===== src/rtl/cond_logic.sv =====
// Conditional-execution stage: evaluates the instruction condition field
// against the registered NZCV flags, gates the decoder's PC/register/memory
// write requests, and updates the flags when the instruction executes.
// Optional statistics counters are built when COND_LOGIC_STATS_EN is defined;
// otherwise exec_cnt and squash_cnt are tied to zero.
module cond_logic #(
    parameter int CNT_W = 32
) (
    input  logic             clk,
    input  logic             rst_n,
    input  logic             en,
    input  logic [3:0]       cond,
    input  logic [3:0]       alu_flags,
    input  logic [1:0]       flag_w,
    input  logic             pcs,
    input  logic             reg_w,
    input  logic             mem_w,
    output logic             pc_src,
    output logic             reg_write,
    output logic             mem_write,
    output logic             cond_ex,
    output logic [3:0]       flags,
    output logic [CNT_W-1:0] exec_cnt,
    output logic [CNT_W-1:0] squash_cnt
);

    logic [3:0] flags_q;
    logic       n_f;
    logic       z_f;
    logic       c_f;
    logic       v_f;
    logic       commit_ex;

    assign flags = flags_q;
    assign {n_f, z_f, c_f, v_f} = flags_q;

    // Condition evaluation uses only the registered flags, so an instruction
    // never sees the flags it is producing itself.
    always_comb begin
        cond_ex = 1'b0;
        case (cond)
            4'b0000: cond_ex = z_f;
            4'b0001: cond_ex = ~z_f;
            4'b0010: cond_ex = c_f;
            4'b0011: cond_ex = ~c_f;
            4'b0100: cond_ex = n_f;
            4'b0101: cond_ex = ~n_f;
            4'b0110: cond_ex = v_f;
            4'b0111: cond_ex = ~v_f;
            4'b1000: cond_ex = c_f & ~z_f;
            4'b1001: cond_ex = ~c_f | z_f;
            4'b1010: cond_ex = (n_f == v_f);
            4'b1011: cond_ex = (n_f != v_f);
            4'b1100: cond_ex = ~z_f & (n_f == v_f);
            4'b1101: cond_ex = z_f | (n_f != v_f);
            4'b1110: cond_ex = 1'b1;
            default: cond_ex = 1'b0;
        endcase
    end

    // Write requests are squashed combinationally; en only gates state updates.
    assign pc_src    = pcs   & cond_ex;
    assign reg_write = reg_w & cond_ex;
    assign mem_write = mem_w & cond_ex;

    assign commit_ex = en & cond_ex;

    // NZ and CV halves update independently from the ALU flags on commit.
    always_ff @(posedge clk or negedge rst_n) begin
        if (!rst_n) begin
            flags_q <= 4'b0000;
        end else if (commit_ex) begin
            if (flag_w[1]) flags_q[3:2] <= alu_flags[3:2];
            if (flag_w[0]) flags_q[1:0] <= alu_flags[1:0];
        end
    end

`ifdef COND_LOGIC_STATS_EN
    logic [CNT_W-1:0] exec_q;
    logic [CNT_W-1:0] squash_q;

    // Exactly one counter advances per committed instruction; both wrap freely.
    always_ff @(posedge clk or negedge rst_n) begin
        if (!rst_n) begin
            exec_q   <= '0;
            squash_q <= '0;
        end else if (en) begin
            if (cond_ex) exec_q   <= exec_q + 1'b1;
            else         squash_q <= squash_q + 1'b1;
        end
    end

    assign exec_cnt   = exec_q;
    assign squash_cnt = squash_q;
`else
    assign exec_cnt   = '0;
    assign squash_cnt = '0;
`endif

endmodule

===== config.mk =====
export PLATFORM = ihp-sg13g2
export DESIGN_NAME = cond_logic
export DESIGN_NICKNAME = d
export VERILOG_FILES = /design/src/rtl/cond_logic.sv
export SDC_FILE = /design/constraint.sdc
export NUM_CORES = 1
export LEC_CHECK = 0
export BUFFER_PORTS_ARGS = -buffer_cell sg13g2_buf_2
export CAP_MARGIN = 20
export CORE_AREA = 22 22 85 88
export CTS_CLUSTER_SIZE = 8
export DETAILED_ROUTE_END_ITERATION = 16
export DIE_AREA = 0 0 107 110
export PLACE_DENSITY = 0.78
export SLEW_MARGIN = 20
export SYNTH_ARGS = -nofsm -noshare
export SYNTH_HDL_FRONTEND = slang
export SYNTH_SLANG_ARGS = --single-unit

===== constraint.sdc =====
create_clock -name clk -period 1.4 [get_ports clk]
set_clock_uncertainty 0.15 [all_clocks]
set_input_delay 0.07 -clock clk [delete_from_list [all_inputs] [get_ports clk]]
set_output_delay 0.07 -clock clk [all_outputs]
set_load 0.02 [all_outputs]

Word level (Yosys, flattened, before mapping)
Cells that the tools add are included.

Register bits after elaboration: 4. Word-level logic and storage cells: 34.

Equal/unequal tests: 16. Multiplexer cells: 1. Bitwise gates (word level): 12. Reduce and logical (&&, ||, !) cells: 3.

Operators by type and width (count): $eq A4 B4 Y1 const B (7); $eq A4 B3 Y1 const B (4); $pmux W1 S15 (1); $eq A4 B2 Y1 const B (2); $and A1 B1 Y1 (6); $eq A4 B1 Y1 const B (1); $logic_not A4 Y1 (1); $not A1 Y1 (4); $reduce_and A2 Y1 (2); $or A1 B1 Y1 (2); $eq A1 B1 Y1 (1); $ne A1 B1 Y1 (1).

Logic depth before layout (Yosys ltp)
Gate-level depths: netlist of the first run.

Depth in word-level cells: 5. Depth in mapped cells: 6. Mapped depth without buffers: 6.

Worst setup path after synthesis of the first run
No wires, ideal clock.

Path type: reg2reg. Start point: register flags_q[0], in the netlist flags[0]. End point: register flags_q[2], in the netlist flags[2]. Data arrival time: 1.008 ns. Slack: 0.119 ns. Stages on the path, launching flop included: 7. Cell sequence: dfrbpq_1 -> mux4_1 -> xnor2_1 -> o21ai_1 -> nand3_1 -> o21ai_1 -> mux2_1.

Word-level cells in the longest chain between the ends: 5. Elaborated cells between the ends (all ways): 8. Those cells by class: eq/ne (2); mux (1); bitwise (4); reduce/logical (1).

RTL lines: start: declaration (line 27) `logic [3:0] flags_q;`; start signal: assignment (line 74) `if (flag_w[0]) flags_q[1:0] <= alu_flags[1:0];`; $ne A1 B1 Y1 / $eq A1 B1 Y1 (equally long branches); $or A1 B1 Y1 / $and A1 B1 Y1 (equally long branches) (line 55, 54); $pmux W1 S15 * (line 41) `case (cond)`; $and A1 B1 Y1 * (line 66) `assign commit_ex = en & cond_ex;`; $reduce_and A2 Y1 (no line) *.

Every way passes the cells marked *; elsewhere a longest branch is shown, timed or not. A chain may end at the register's enable or synchronous reset.

Worst setup path in the final report of the first run
Start point: register flags_q[3], in the netlist flags[3]. End point: output port pc_src.

Word-level cells in the longest chain between the ends: 4. Elaborated cells between the ends (all ways): 7. Those cells by class: eq/ne (2); mux (1); bitwise (4).

RTL lines: start signal: assignment (line 73) `if (flag_w[1]) flags_q[3:2] <= alu_flags[3:2];`; $ne A1 B1 Y1 / $eq A1 B1 Y1 (equally long branches); $or A1 B1 Y1 / $and A1 B1 Y1 (equally long branches) (line 55, 54); $pmux W1 S15 * (line 41); $and A1 B1 Y1 * (line 62) `assign pc_src = pcs & cond_ex;`; end: declaration (line 18) `output logic pc_src,`.

Marks and branches as above.

==> flow_metrics.env, run 1 <==
export IMPL_status="finished, final reports clean"
export IMPL_largest_register_ffs=4
export IMPL_crit_slowest_cell="mux2_1"
export IMPL_final_hold_viol_count=0
export IMPL_wl_metal4_um=10
export IMPL_pre_cts_ws_ps=86.7
export IMPL_ys_ff_latch=4
export IMPL_synth_ff_type="dfrbpq_1"
export IMPL_grt_overflow=0
export IMPL_wl_metal3_um=1580
export IMPL_slew_headroom=0.935
export IMPL_clkSinkCount=4
export IMPL_wl_per_cell_um=26.7
export IMPL_drtIter0Drc=25
export IMPL_hp_class="in2reg"
export IMPL_slew_viol_final=0
export IMPL_dr_pass1_iters=4
export IMPL_die_h_um=110
export IMPL_final_core_util=0.350
export IMPL_design_die_area_um2=11800
export IMPL_clockBufferDepth=2
export IMPL_core_um2=4040
export IMPL_r2r_end="flags[2]"
export IMPL_rsz0062_at_grt="true"
export IMPL_netlist_area_um2=1060
export IMPL_placed_area_um2=1270
export IMPL_synth_cells=102
export IMPL_yosys_top_cells_area="buf_1, dfrbpq_1, mux2_1"
export IMPL_via_count=495
export IMPL_crit_chain="xor2_1 > nor3_2 > mux2_1 > o21ai_1 > nand2b_2 > and2_1 > buf_2"
export IMPL_die_width_um=107
export IMPL_grt_max_degree=7
export IMPL_cts_root_buf="buf_2"
export IMPL_grt_pass1_vias=536
export IMPL_cp_data_required_time_ps=1180
export IMPL_final_nets=154
export IMPL_ys_warn_count=1
export IMPL_endpoint_kind="output pin"
export IMPL_fin_crit_sh=0.964
export IMPL_hold_depth=4
export IMPL_nWellTaps=0
export IMPL_via_per_inst=3.64
export IMPL_cts_clk_slew_worst_paths_ps=30
export IMPL_grt_use_total=0.0417
export IMPL_cts_buffers=3
export IMPL_synth_top_cell_area_share=0.440
export IMPL_r2r_cells=7
export IMPL_synthDistinctLibCells=19
export IMPL_tightest_slew_ps=162
export IMPL_holdCritStartpoint="flag_w[0]"
export IMPL_start_util=0.261
export IMPL_path_max_fanout=4
export IMPL_htreeDepth=1
export IMPL_synth_avg_cell_area_um2=10.4
export IMPL_critPathMaxStageDelay_ps=200
export IMPL_max_freq_mhz=741
export IMPL_wl_metal2_um=2040
export IMPL_ys_top_cells_by_count="buf_1, mux2_1, nand3_1, o21ai_1, dfrbpq_1"
export IMPL_worst_ep_arrival_time_ps=1130
export IMPL_dp_hpwl_um=3130
export IMPL_clk_latency_ps=140
export IMPL_pin_count=88
export IMPL_final_cell_area_um2=1410
export IMPL_worst_slack_ps=50.8
export IMPL_r2r_start="flags[3]"
export IMPL_ant_nets=0
export IMPL_drv_fanout=0
export IMPL_synth_area_leader_cell="buf_1"
export IMPL_setup_violations=0
export IMPL_path_class="reg2out"
export IMPL_powerDensity_nw_per_um2=560
export IMPL_grt_pass1_wl_um=4770
export IMPL_synth_seq_area_share=0.186
export IMPL_antennaDiodeCount=0
export IMPL_cp_start_kind="register"
export IMPL_rrSetupSlack_ps=70
export IMPL_areaGrowthSynthToFinish_pct=33.8
export IMPL_drive_above_1_share=0.243
export IMPL_port_buffers=23
export IMPL_ir_drop_v=0.00169
export IMPL_max_cap_viol_count=0
export IMPL_gp_congestion=0.591
export IMPL_cp_startpoint="flags[3]"
export IMPL_cts_tree="done"
export IMPL_p_leak_nw=166
export IMPL_route_detailed_drc=0
export IMPL_finalSetupTns_ps=0
export IMPL_num_rows=17
export IMPL_wirelength_um=3630
export IMPL_total_power_mw=0.792
export IMPL_synth_most_common_cell="buf_1"
export IMPL_worstHoldEndpoint="flags[1]"
export IMPL_antenna_found_initial=0
export IMPL_fin_crit_ps=1350
-- critical path: cells and delay by family, from the launching register on --
kind,cells,cell delay (ps)
and+or+nand+nor,3,270
muxes,1,200
DFF,1,190
xor gates and xnor gates,1,130
AOI/OAI and AO/OA,1,110
buffers and inverters,1,90
-- report_power, final --
group | internal [mW] | total, mW | switching (mW)
combinational | 0.186 | 0.438 | 0.252
clock | 0.0418 | 0.0711 | 0.0292
sequential | 0.244 | 0.282 | 0.0382
total | 0.472 | 0.792 | 0.320
-- kinds of logic (layout without fill, tap and decap cells) --
family,after synthesis,in the layout,synth area share
XOR/XNOR,3,3,0.0412
AND/OR/NAND/NOR,17,17,0.148
other,1,64,0.00687
flip-flops,4,4,0.186
AO/OA/AOI/OAI,6,6,0.0515
multiplexers,6,6,0.122
buffers and inverters,65,36,0.445
-- worst max path at each step --
stage / to / slack, ps
global placement: flags[0] / 90
finish: pc_src / 50
floorplan: flags[2] / 120
global route: reg_write / -80
CTS: pc_src / 20
detailed placement: flags[0] / 90
-- cell type report --
| type | instances | area, µm² |
|---|---|---|
| Fill cell | 290 | 2630 |
| Tie cell | 64 | 464 |
| Multi-Input combinational cell | 32 | 394 |
| Timing Repair Buffer | 32 | 319 |
| Sequential cell | 4 | 203 |
| Clock buffer | 3 | 27.2 |
| Inverter | 1 | 5.44 |
-- per-stage QoR --
stage	hold slack (ps)	instances
after floorplan	17.0	165
after global placement	112	126
after detailed placement	112	126
after CTS	136	135
after global routing	145	136
final	134	136
-- placed cells by master (no fill, tap or decap), drive strengths merged --
cell type / instances
and2: 3
xor2: 1
nand2: 1
nor2: 2
mux4: 1
nand4: 1
tielo: 64
xnor2: 2
inv: 1
nand2b: 3
buf: 30
dlygate4sd3: 5
mux2: 5
nand3: 5
nor2b: 1
o21ai: 5
nor3: 1
a21oi: 1
dfrbpq: 4
-- repair_timing --
| action | in CTS | in global routing |
|---|---|---|
| gates resized for setup | 2 | 4 |
| gates cloned | 0 | 0 |
| hold endpoints to repair | 8 | 0 |
| endpoints found under the setup margin | 3 | 8 |
| pin swaps | 0 | 11 |
| setup buffers | 1 | 1 |
| hold buffers | 5 | 0 |
-- routing by layer --
| layer | global-route usage | share of wire | vias up |
|---|---|---|---|
| Metal3 | 0.0624 | 0.43 | 6 |
| Metal4 | 0 | 0.0028 | 0 |
| Metal5 | 0 | 0 | - |
| Metal1 | - | - | 272 |
| Metal2 | 0.109 | 0.56 | 217 |
No activity file was read; power rests on OpenSTA's default activity.
==> run 2: changes to the inputs <==
==> constraint.sdc (replaced) <==
create_clock -name clk -period 1.7 [get_ports clk]
set_clock_uncertainty 0.15 [all_clocks]
set_input_delay 0.085 -clock clk [delete_from_list [all_inputs] [get_ports clk]]
set_output_delay 0.085 -clock clk [all_outputs]
set_load 0.02 [all_outputs]
==> flow_metrics.env, run 2 (synthesized netlist as in run 1, its figures left out) <==
export IMPL_status="finished, final reports clean"
export IMPL_slew_headroom=0.930
export IMPL_layoutNonFillerInstCount=132
export IMPL_wl_per_cell_um=26.9
export IMPL_dp_cells=124
export IMPL_crit_chain="xor2_1 > nor3_1 > mux2_1 > o21ai_1 > nand2b_2 > and2_1 > buf_2"
export IMPL_via_per_inst=3.70
export IMPL_drive_above_1_share=0.205
export IMPL_rsz0062_at_grt="false"
export IMPL_p_leak_nw=169
export IMPL_holdCritStartpoint="flag_w[1]"
export IMPL_clk_latency_ps=140
export IMPL_pin_count=88
export IMPL_worst_slack_ps=256
export IMPL_pre_cts_ws_ps=363
export IMPL_num_rows=17
export IMPL_critPathMaxStageDelay_ps=210
export IMPL_die_width_um=107
export IMPL_worstHoldEndpoint="flags[3]"
export IMPL_r2r_cells=6
export IMPL_antenna_found_initial=0
export IMPL_start_util=0.261
export IMPL_slew_viol_final=0
export IMPL_powerDensity_nw_per_um2=450
export IMPL_fin_crit_ps=1440
export IMPL_max_cap_viol_count=0
export IMPL_max_freq_mhz=693
export IMPL_drv_fanout=0
export IMPL_die_h_um=110
export IMPL_grt_pass1_wl_um=4640
export IMPL_finalSetupTns_ps=0
export IMPL_total_power_mw=0.614
export IMPL_via_count=489
export IMPL_drtIter0Drc=57
export IMPL_r2r_end="flags[1]"
export IMPL_clkSinkCount=4
export IMPL_cts_buffers=3
export IMPL_cts_root_buf="buf_2"
export IMPL_hp_class="in2reg"
export IMPL_path_max_fanout=4
export IMPL_hold_depth=4
export IMPL_clockBufferDepth=2
export IMPL_cp_data_required_time_ps=1460
export IMPL_cp_start_kind="register"
export IMPL_r2r_start="flags[0]"
export IMPL_cts_clk_slew_worst_paths_ps=30
export IMPL_wirelength_um=3560
export IMPL_cts_tree="done"
export IMPL_ir_drop_v=0.000601
export IMPL_nWellTaps=0
export IMPL_rrSetupSlack_ps=340
export IMPL_port_buffers=23
export IMPL_final_nets=150
export IMPL_setup_violations=0
export IMPL_dr_pass1_iters=3
export IMPL_htreeDepth=1
export IMPL_fin_crit_sh=0.849
export IMPL_whs_ps=150
export IMPL_dp_hpwl_um=3060
export IMPL_route_detailed_drc=0
export IMPL_antennaDiodeCount=0
export IMPL_final_hold_viol_count=0
export IMPL_cts_setup_buffers=0
export IMPL_design_die_area_um2=11800
export IMPL_crit_slowest_cell="dfrbpq_1"
export IMPL_grt_overflow=0
export IMPL_grt_pass1_vias=554
export IMPL_endpoint_kind="output pin"
export IMPL_gp_congestion=0.589
export IMPL_path_class="reg2out"
export IMPL_ant_nets=0
export IMPL_core_um2=4040
export IMPL_most_common_layout_cells="tielo, buf_2"
export IMPL_tightest_slew_ps=175
export IMPL_grt_max_degree=7
export IMPL_areaGrowthSynthToFinish_pct=29.4
export IMPL_grt_use_total=0.0411
export IMPL_worst_ep_arrival_time_ps=1210
export IMPL_largest_register_ffs=4
export IMPL_final_common_cell="tielo"
run 2: per-stage QoR:
| step | utilization | instance area (µm²) |
|---|---|---|
| floorplan | - | 1510 |
| global placement | 0.311 | 1260 |
| detailed placement | 0.311 | 1260 |
| CTS | 0.338 | 1370 |
| global route | 0.338 | 1370 |
| finish | 0.338 | 1370 |
run 2: layout make-up:
class / instances / area, µm²
Inverter: 1 / 5.44
Tie cell: 64 / 464
Multi-Input combinational cell: 32 / 383
Clock buffer: 3 / 27.2
Fill cell: 284 / 2670
Sequential cell: 4 / 196
Timing Repair Buffer: 28 / 290
run 2: per-layer routing:
metal / wire length, µm / share of wire / up-vias / track usage
Metal1: - / - / 263 / -
Metal3: 1560 / 0.44 / 8 / 0.0602
Metal5: 0 / 0 / - / 0
Metal4: 64 / 0.018 / 0 / 0.00123
Metal2: 1930 / 0.54 / 218 / 0.108
run 2: worst max-delay path by stage:
stage | end | slack [ps] | start | cells after the start
floorplan | flags[2] | 420 | flags[0] | 6
global placement | flags[0] | 380 | flags[0] | 6
detailed placement | flags[1] | 360 | cond[1] | 7
CTS | pc_src | 250 | flags[0] | 7
global route | reg_write | 130 | flags[0] | 7
finish | pc_src | 260 | flags[0] | 7
run 2: where the power goes:
part / total [mW] / switching [mW] / internal [mW]
registers: 0.226 / 0.0338 / 0.192
clock network: 0.0595 / 0.0249 / 0.0344
logic: 0.329 / 0.193 / 0.136
total: 0.614 / 0.252 / 0.363
run 2: worst max-delay path, delay by kind of cell (launching register included):
kind | cells | cell delay [ps]
xor gates and xnor gates | 1 | 140
muxes | 1 | 200
and+or+nand+nor | 3 | 310
buffers and inverters | 1 | 100
DFF | 1 | 210
AOI/OAI and AO/OA | 1 | 120
run 2: what timing repair did:
action / CTS / global route
endpoints found under the hold margin: 8 / 0
gates resized for setup: 0 / 0
hold buffers: 5 / 0
==> run 3: changes to the inputs <==
--- a/config.mk
+++ b/config.mk
@@ -11,7 +11,7 @@
 export CTS_CLUSTER_SIZE = 8
 export DETAILED_ROUTE_END_ITERATION = 16
 export DIE_AREA = 0 0 107 110
-export PLACE_DENSITY = 0.78
+export PLACE_DENSITY = 0.81
 export SLEW_MARGIN = 20
 export SYNTH_ARGS = -nofsm -noshare
 export SYNTH_HDL_FRONTEND = slang
==> constraint.sdc (replaced) <==
create_clock -name clk -period 1.3 [get_ports clk]
set_clock_uncertainty 0.15 [all_clocks]
set_input_delay 0.065 -clock clk [delete_from_list [all_inputs] [get_ports clk]]
set_output_delay 0.065 -clock clk [all_outputs]
set_load 0.02 [all_outputs]
==> flow_metrics.env, run 3 (synthesized netlist as in run 1, its figures left out) <==
export IMPL_status="complete, but fails checks"
export IMPL_violations="negative setup slack"
export IMPL_via_per_inst=3.70
export IMPL_clockBufferDepth=2
export IMPL_finalSetupTns_ps=-473
export IMPL_p_leak_nw=164
export IMPL_route_detailed_drc=0
export IMPL_path_max_fanout=4
export IMPL_slew_headroom=0.925
export IMPL_nWellTaps=0
export IMPL_wl_per_cell_um=25.6
export IMPL_power_frac_comb=0.599
export IMPL_pin_count=88
export IMPL_crit_chain="xor2_1 > xnor2_1 > o21ai_1 > buf_1 > o21ai_1 > nand2b_2 > and2_1 > buf_8"
export IMPL_setup_violations=8
export IMPL_tightest_slew_ps=189
export IMPL_wl_metal2_um=2130
export IMPL_worst_slack_ps=-69.2
export IMPL_fin_crit_ps=1370
export IMPL_port_buffers=23
export IMPL_dp_cells=132
export IMPL_design_die_area_um2=11800
export IMPL_htreeDepth=1
export IMPL_grt_pass1_vias=572
export IMPL_cp_top_family="XOR/XNOR gates"
export IMPL_num_rows=17
export IMPL_wl_metal3_um=1550
export IMPL_crit_slowest_cell="dfrbpq_2"
export IMPL_cts_clk_slew_worst_paths_ps=30
export IMPL_antenna_found_initial=0
export IMPL_final_hold_viol_count=0
export IMPL_most_common_layout_cells="tielo, buf_2, buf_1"
export IMPL_cts_tree="done"
export IMPL_die_h_um=110
export IMPL_clkPwrFrac=0.086
export IMPL_path_common_cell="o21ai_1"
export IMPL_fin_crit_sh=1.05
export IMPL_grt_max_degree=6
export IMPL_worst_path_stages=8
export IMPL_p_switching_mw=0.356
export IMPL_max_cap_viol_count=0
export IMPL_rsz0062_at_grt="true"
export IMPL_drv_fanout=0
export IMPL_critPathMaxStageDelay_ps=200
export IMPL_cp_num_buf_inv=2
export IMPL_core_um2=4040
export IMPL_switching_share=0.391
export IMPL_clk_latency_ps=140
export IMPL_layoutNonFillerInstCount=145
export IMPL_slew_viol_final=0
export IMPL_dp_hpwl_um=3220
export IMPL_final_common_cell="tielo"
export IMPL_final_core_util=0.372
export IMPL_power_frac_seq=0.315
export IMPL_hp_class="in2reg"
export IMPL_ir_drop_v=0.00104
export IMPL_nFillCells=279
export IMPL_drive_above_1_share=0.214
export IMPL_max_freq_mhz=730
export IMPL_grt_overflow=0
export IMPL_cp_start_kind="register"
export IMPL_hold_depth=4
export IMPL_areaGrowthSynthToFinish_pct=42.3
export IMPL_worst_ep_arrival_time_ps=1150
export IMPL_wirelength_um=3710
export IMPL_start_util=0.261
export IMPL_final_nets=163
export IMPL_die_width_um=107
export IMPL_path_class="reg2out"
export IMPL_gp_congestion=0.595
export IMPL_p_int_mw=0.554
export IMPL_r2r_cells=7
export IMPL_cts_buffers=3
export IMPL_cp_data_required_time_ps=1090
export IMPL_grt_pass1_wl_um=4920
export IMPL_rrSetupSlack_ps=-60
export IMPL_via_count=536
export IMPL_dr_pass1_iters=4
export IMPL_cts_root_buf="buf_2"
export IMPL_drtIter0Drc=30
export IMPL_powerDensity_nw_per_um2=605
export IMPL_antennaDiodeCount=0
export IMPL_ant_nets=0
export IMPL_clkSinkCount=4
export IMPL_wl_metal4_um=31
export IMPL_endpoint_kind="output pin"
export IMPL_largest_register_ffs=4
export IMPL_grt_use_total=0.0430
## run 3: cell types whose count changed in the layout (fill, tap and decap cells not counted)
| cell | delta |
|---|---|
| buf_1 | +12 |
| buf_2 | -1 |
| dfrbpq_2 | +2 |
| dfrbpq_1 | -2 |
| nor3_1 | -1 |
| nor3_2 | +1 |
| buf_8 | +2 |
## run 3: area by class of cell
class | count | area [µm²] | area share
Tie cell | 64 | 464 | 0.309
Timing Repair Buffer | 41 | 415 | 0.277
Multi-Input combinational cell | 32 | 390 | 0.260
Sequential cell | 4 | 200 | 0.133
Clock buffer | 3 | 27.2 | 0.0181
Inverter | 1 | 5.44 | 0.00362
## run 3: metrics by stage
step	hold slack, ps	worst slack [ps]	instance area (µm²)	power, mW
5_1_grt	143	-168	1500	0.968
3_3_place_gp	105	-10.1	1320	0.738
6_report	137	-69.2	1500	0.910
3_5_place_dp	108	-15.5	1320	0.739
4_1_cts	134	-81.9	1480	0.873
2_1_floorplan	12.0	19.4	1510	0.615
## run 3: power groups by stage
stage / Sequential [mW] / Combinational, mW / Clock (mW)
2_1_floorplan: 0.320 / 0.295 / 0
3_3_place_gp: 0.284 / 0.454 / 0
3_5_place_dp: 0.284 / 0.455 / 0
4_1_cts: 0.287 / 0.506 / 0.0794
5_1_grt: 0.292 / 0.588 / 0.0883
6_report: 0.286 / 0.545 / 0.0781
## run 3: per-layer routing
layer | part of all wire | GRT usage
Metal3 | 0.42 | 0.0605
Metal2 | 0.57 | 0.118
Metal4 | 0.0084 | 0
Metal5 | 0 | 0
## run 3: repair_timing
action / CTS / global route
hold endpoints to repair: 8 / 0
setup buffers: 4 / 1
hold buffers: 5 / 0
resized for setup: 4 / 2
setup endpoints to repair: 8 / 8
pin swaps: 6 / 3
## run 3: path summary, 6_finish.rpt
check	from	end
worst max-delay path	flags[3]	pc_src
worst min-delay path	flag_w[1]	flags[3]
worst max register to register	flags[3]	flags[1]
worst min register to register	flags[1]	flags[1]
max in group asynchronous	rst_n	flags[2]
min in group asynchronous	rst_n	flags[0]
## run 3: tightest hold or removal path, delay by kind of cell
kind | cells | cell delay, ps
AO/OA/AOI/OAI | 1 | 90
buffers and inverters | 1 | 60
multiplexers | 1 | 140
AND/OR/NAND/NOR | 1 | 40
